--- config.mk ---
export PLATFORM = asap7
export DESIGN_NAME = branch_predictor_unit
export DESIGN_NICKNAME = d
export VERILOG_FILES = /design/src/rtl/branch_predictor_unit.sv
export SDC_FILE = /design/constraint.sdc
export NUM_CORES = 2
export LEC_CHECK = 0
export BUFFER_PORTS_ARGS = -buffer_cell BUFx2_ASAP7_75t_R
export CAP_MARGIN = 40
export CORE_AREA = 1.2 1.2 47 51.7
export CORNER = TC
export CTS_CLUSTER_DIAMETER = 8
export DETAILED_ROUTE_END_ITERATION = 8
export DIE_AREA = 0 0 48.2 52.9
export PLACE_DENSITY = 0.69
export SYNTH_ARGS = -nofsm -noshare
export SYNTH_HDL_FRONTEND = slang
export SYNTH_SLANG_ARGS = --single-unit
export TNS_END_PERCENT = 50
--- constraint.sdc ---
# times in ps, capacitances in fF
create_clock -name aclk -period 4100 [get_ports aclk]
set_clock_uncertainty 10 [all_clocks]
set_input_delay 205 -clock aclk [delete_from_list [all_inputs] [get_ports aclk]]
set_output_delay 205 -clock aclk [all_outputs]
set_load 5 [all_outputs]
--- src/rtl/branch_predictor_unit.sv ---
// Direct-mapped branch target buffer with per-entry saturating direction counters.
// Zero-latency lookup; one update per cycle with no bypass; saturating update and mispredict statistics.
module branch_predictor_unit #(
    parameter int PC_WIDTH   = 32,
    parameter int ENTRIES    = 16,
    parameter int CTR_WIDTH  = 2,
    parameter int STAT_WIDTH = 32
) (
    input  logic                  aclk,
    input  logic                  areset,
    input  logic [PC_WIDTH-1:0]   lookup_pc,
    output logic                  pred_hit,
    output logic                  pred_taken,
    output logic [PC_WIDTH-1:0]   pred_target,
    input  logic                  upd_valid,
    input  logic [PC_WIDTH-1:0]   upd_pc,
    input  logic                  upd_is_jump,
    input  logic                  upd_taken,
    input  logic [PC_WIDTH-1:0]   upd_target,
    input  logic                  upd_mispredict,
    input  logic                  flush,
    output logic [STAT_WIDTH-1:0] stat_updates,
    output logic [STAT_WIDTH-1:0] stat_mispredicts
);
    localparam int IDX   = $clog2(ENTRIES);
    localparam int TAG_W = PC_WIDTH - IDX - 2;

    localparam logic [CTR_WIDTH-1:0] CTR_MAX = {CTR_WIDTH{1'b1}};
    localparam logic [CTR_WIDTH-1:0] CTR_WT  = CTR_WIDTH'(1 << (CTR_WIDTH - 1));
    localparam logic [CTR_WIDTH-1:0] CTR_WNT = CTR_WIDTH'((1 << (CTR_WIDTH - 1)) - 1);

    logic [ENTRIES-1:0]   valid_q;
    logic [ENTRIES-1:0]   jmp_q;
    logic [TAG_W-1:0]     tag_q [ENTRIES];
    logic [CTR_WIDTH-1:0] ctr_q [ENTRIES];
    logic [PC_WIDTH-1:0]  tgt_q [ENTRIES];

    logic [STAT_WIDTH-1:0] stat_upd_q, stat_upd_d;
    logic [STAT_WIDTH-1:0] stat_mis_q, stat_mis_d;

    logic [IDX-1:0]       lk_idx, up_idx;
    logic [TAG_W-1:0]     lk_tag, up_tag;
    logic                 up_hit, wr_en;
    logic [CTR_WIDTH-1:0] ctr_d;
    logic [PC_WIDTH-1:0]  tgt_d;

    // Byte offset within the instruction word never participates in index or tag.
    logic unused_pc_lsbs;
    assign unused_pc_lsbs = ^{lookup_pc[1:0], upd_pc[1:0]};

    assign lk_idx = lookup_pc[IDX+1:2];
    assign lk_tag = lookup_pc[PC_WIDTH-1:IDX+2];
    assign up_idx = upd_pc[IDX+1:2];
    assign up_tag = upd_pc[PC_WIDTH-1:IDX+2];

    always_comb begin
        pred_hit    = !areset && valid_q[lk_idx] && (tag_q[lk_idx] == lk_tag);
        pred_taken  = pred_hit && (jmp_q[lk_idx] || ctr_q[lk_idx][CTR_WIDTH-1]);
        pred_target = pred_hit ? tgt_q[lk_idx] : '0;
    end

    always_comb begin
        up_hit = valid_q[up_idx] && (tag_q[up_idx] == up_tag);
        wr_en  = 1'b0;
        ctr_d  = ctr_q[up_idx];
        tgt_d  = tgt_q[up_idx];
        if (upd_valid && !flush) begin
            if (up_hit) begin
                wr_en = 1'b1;
                if (upd_taken) begin
                    ctr_d = (ctr_q[up_idx] == CTR_MAX) ? CTR_MAX : ctr_q[up_idx] + CTR_WIDTH'(1);
                    tgt_d = upd_target;
                end else begin
                    ctr_d = (ctr_q[up_idx] == '0) ? '0 : ctr_q[up_idx] - CTR_WIDTH'(1);
                end
            end else if (upd_taken || upd_is_jump) begin
                wr_en = 1'b1;
                ctr_d = CTR_WT;
                tgt_d = upd_target;
            end
        end
    end

    // Statistics count every accepted update, including ones a flush discards.
    always_comb begin
        stat_upd_d = stat_upd_q;
        stat_mis_d = stat_mis_q;
        if (upd_valid && (stat_upd_q != '1)) begin
            stat_upd_d = stat_upd_q + STAT_WIDTH'(1);
        end
        if (upd_valid && upd_mispredict && (stat_mis_q != '1)) begin
            stat_mis_d = stat_mis_q + STAT_WIDTH'(1);
        end
    end

    always_ff @(posedge aclk or posedge areset) begin
        if (areset) begin
            valid_q    <= '0;
            jmp_q      <= '0;
            stat_upd_q <= '0;
            stat_mis_q <= '0;
            for (int i = 0; i < ENTRIES; i++) begin
                tag_q[i] <= '0;
                ctr_q[i] <= CTR_WNT;
                tgt_q[i] <= '0;
            end
        end else begin
            stat_upd_q <= stat_upd_d;
            stat_mis_q <= stat_mis_d;
            if (flush) begin
                valid_q <= '0;
            end else if (wr_en) begin
                valid_q[up_idx] <= 1'b1;
                jmp_q[up_idx]   <= upd_is_jump;
                tag_q[up_idx]   <= up_tag;
                ctr_q[up_idx]   <= ctr_d;
                tgt_q[up_idx]   <= tgt_d;
            end
        end
    end

    assign stat_updates     = stat_upd_q;
    assign stat_mispredicts = stat_mis_q;

endmodule

==> impl_metrics.csv <==
group,metric,value,unit
clock_tree,root_buffer,"BUFx16f",
sta,worst_hold_slack,48.2,ps
logic_synthesis,ys_ff_latch,1056,
run_status,status,"finished, violations left",
power_and_ir_drop,peakVddDrop,0.678,mV
logic_synthesis,synth_commonest_cells,"1,056 x DFFASRHQNx1, 937 x NAND2x1, 861 x OA211x2",
logic_synthesis,syn_area_per_cell,0.139,µm²
global_routing,grt_pass1_vias,75100,
sta,finalHoldViolCount,0,
worst_setup_path,startpoint_type,"input pin",
logic_synthesis,synthFlopType,"DFFASRHQNx1",
worst_hold_path,hold_path.class,"reg2reg",
clock_tree,cts_buffers,104,
worst_setup_path,r2r_setup_slack,3280,ps
die,rows,186,
logic_synthesis,postSynth.asyncResetShare,100,%
sta,drv_slew,234,
routing,drt-initial-drc-count,2686,
logic_synthesis,synth_comb_area_leader,"compound AO/OA/AOI/OAI gates",
clock_tree,cts_tree,"done",
die,die_area,0.00255,mm²
worst_setup_path,regToRegStartpoint,"tag_q[123]",
place,place_congestion,0.603,
power_and_ir_drop,leakage,870,nW
power_and_ir_drop,p_switching,0.389,mW
place,port_buffers,196,
sta,fmax,0.737,GHz
logic_synthesis,synth_xor_area_share,0.829,%
final_layout,final_util,52.7,%
clock_tree,cts_resized,0,
clock_tree,cts_setup_buffers,0,
routing,firstDrtPassIters,6,
die,io-pin-count,201,
final_layout,final_cell_area,0.00121,mm²
routing,drcViolationCount,0,
worst_setup_path,cp.arrival,1141,ps
sta,fin_crit,1356,ps
sta,setup_tns,0,ps
clock_tree,hold_buffers,0,
final_layout,antenna_cells,0,
worst_hold_path,hold_path.startpoint,"stat_updates[31]",
routing,routed-via-count,89500,
die,start_util,48.9,%
power_and_ir_drop,comb_power_share,28.9,%
worst_hold_path,whs_endpoint,"stat_updates[31]",
worst_setup_path,cp_max_fo,109,
routing,m4_length,6190,µm
die,chipWidth,48.2,µm
place,dp_hpwl,19600,µm
logic_synthesis,synth_area_leader_cell,"DFFASRHQNx1",
clock_tree,htreeDepth,3,
logic_synthesis,synthesis.area,0.00112,mm²
power_and_ir_drop,internal_power,0.789,mW
routing,drtAntennaViolNets,0,
sta,rsz0062_at_grt,"false",
clock_tree,cts.sinks,1056,
sta,period_share,33.1,%
clock_tree,clockBufferDepth,3,
final_layout,drive_gt1_share,32.5,%
routing,via_per_inst,9.69,
run_status,violations,"max-slew violations",
final_layout,syn2layout_area_growth,7.96,%
logic_synthesis,ys.warnings.count,1,
worst_hold_path,hold_depth,1,
global_routing,grtUsageTotal,16.0,%
sta,setup_violations,0,
power_and_ir_drop,powerDensity,973,mW/mm²
sta,worst_pin_slew,442,ps
power_and_ir_drop,seq_power_share,34.0,%
place,dpl-instance-area,0.00114,mm²
job,drv_cap,0,
worst_setup_path,reg2regPathDepth,14,
logic_synthesis,synth-compound-area-share,34.4,%
power_and_ir_drop,p_sw_share,33.0,%
global_routing,grt_pass1_wl,49300,µm
worst_setup_path,required,3885,ps
logic_synthesis,synth_adder_area_share,0.0117,%
worst_setup_path,crit_type,"in2out",
clock_tree,clock_latency,122,ps
logic_synthesis,synth-simple-area-share,19.4,%
routing,wl_m2,10600,µm
routing,drt-wirelength-per-cell,3.83,µm
die,die_y,52.9,µm
sta,relSlewSlack,-38.1,%
die,coreArea,0.00230,mm²
logic_synthesis,ys_types,39,
logic_synthesis,synthTopCellsByArea,"DFFASRHQNx1 36%, AO31x2 11%, OA211x2 8.9%, NAND2x1 7.3%, OA21x2 6.5%",
logic_synthesis,synth_top_area_share,35.7,%
worst_setup_path,r2r-end,"tgt_q[11]",
routing,m3_length,17400,µm
clock_tree,clk_pin_slew,14,ps
logic_synthesis,synth.most_common_cell,"DFFASRHQNx1",
power_and_ir_drop,clkPwrFrac,37.1,%
global_routing,grt_max_degree,183,
logic_synthesis,syn_inst,8069,
worst_setup_path,endpoint_kind,"output port",
logic_synthesis,yosysSeqAreaShare,35.7,%
final_layout,final_nets,8783,
global_routing,gr-total-overflow,0,
routing,drt_wl_total,35400,µm
## critical path: stages
cell and delay, ps:
BUFx8 47, BUFx3 71, BUFx24 45, BUFx3 77, BUFx6f 63, NAND2x1 18, OA211x2 43, OR3x1 33
OA21x2 21, AO21x1 25, XNOR2x2 32, AND4x1 37, AND5x1 56, AND4x1 92, BUFx3 84, OA21x2 44
BUFx2 30
## cells in the final DEF (no fill, tap or decap), types with 13 or more instances in the layout
cell type,count
BUFx3,99
AND3x1,383
NAND3x1,15
TIEHIx1,1056
OR5x1,19
BUFx6f,21
OA22x2,14
INVx8,13
OR2x2,27
NOR2x1,141
AND4x1,25
OA21x2,711
BUFx2,191
BUFx24,120
INVx4,14
AO31x2,513
DFFASRHQNx1,1056
AND2x2,84
XNOR2x2,58
BUFx16f,30
AND5x1,24
OR3x1,691
OR4x1,69
AO221x1,35
AOI21x1,431
OAI21x1,76
INVx1,680
NAND2x1,937
OA211x2,861
AO21x1,233
## flip-flops by register name, summed over array words and instances, names as in the netlist
signal and flops:
tag_q 416, stat_updates 32, ctr_q 32, stat_mispredicts 32, jmp_q 16, valid_q 16
tgt_q 512
## stage by stage
stage                     cells  worst slack, ps  total power [mW]
after floorplan            9124             1640             0.714
after global placement     8995             2767             0.730
after detailed placement   9028             2776             0.737
after CTS                  9223             2775              1.17
after global routing       9235             2735              1.20
final                      9235             2744              1.18
## how the worst max path moves through the flow
stage	from	end	slack, ps	cells past startpoint
after floorplan	areset	pred_target[22]	1640	7
after global placement	lookup_pc[2]	pred_target[3]	2767	16
after detailed placement	lookup_pc[2]	pred_target[27]	2776	17
after CTS	lookup_pc[2]	pred_target[27]	2775	17
after global routing	lookup_pc[2]	pred_target[8]	2735	17
final	lookup_pc[2]	pred_target[8]	2744	17
## metal layers
| metal | part of all wire, % | global-route usage, % |
|---|---|---|
| M7 | 0.051 | 0.0584 |
| M6 | 0.11 | 0.00965 |
| M5 | 3.3 | 3.35 |
| M4 | 17 | 4.95 |
| M3 | 49 | 33.3 |
| M2 | 30 | 36.4 |
## power groups by stage
stage / clock, mW / sequential, mW / combinational, mW
detailed placement: 0 / 0.406 / 0.332
global route: 0.447 / 0.404 / 0.351
global placement: 0 / 0.405 / 0.325
CTS: 0.436 / 0.401 / 0.333
finish: 0.437 / 0.401 / 0.340
floorplan: 0 / 0.407 / 0.307
## cells by family (layout without fill, tap and decap cells)
| logic type | after synthesis | in the layout |
|---|---|---|
| other | 1 | 1056 |
| AND/OR/NAND/NOR | 2430 | 2430 |
| XOR/XNOR | 58 | 58 |
| adder cells (fa/ha/maj) | 1 | 1 |
| flip-flops | 1056 | 1056 |
| buffers and inverters | 1604 | 1249 |
| AO/OA/AOI/OAI | 2919 | 2919 |
## final cells by class
cell class	count	area [µm²]
clock buffers	116	46.6
clock inverters	79	16.5
fillers	11100	1090
inverters	687	30.4
multi-input cells	5408	613
flip-flops and latches	1056	400
well taps	466	13.6
tie cells	1056	46.2
repair buffers	367	45.0
No activity file was read; power rests on OpenSTA's default activity.
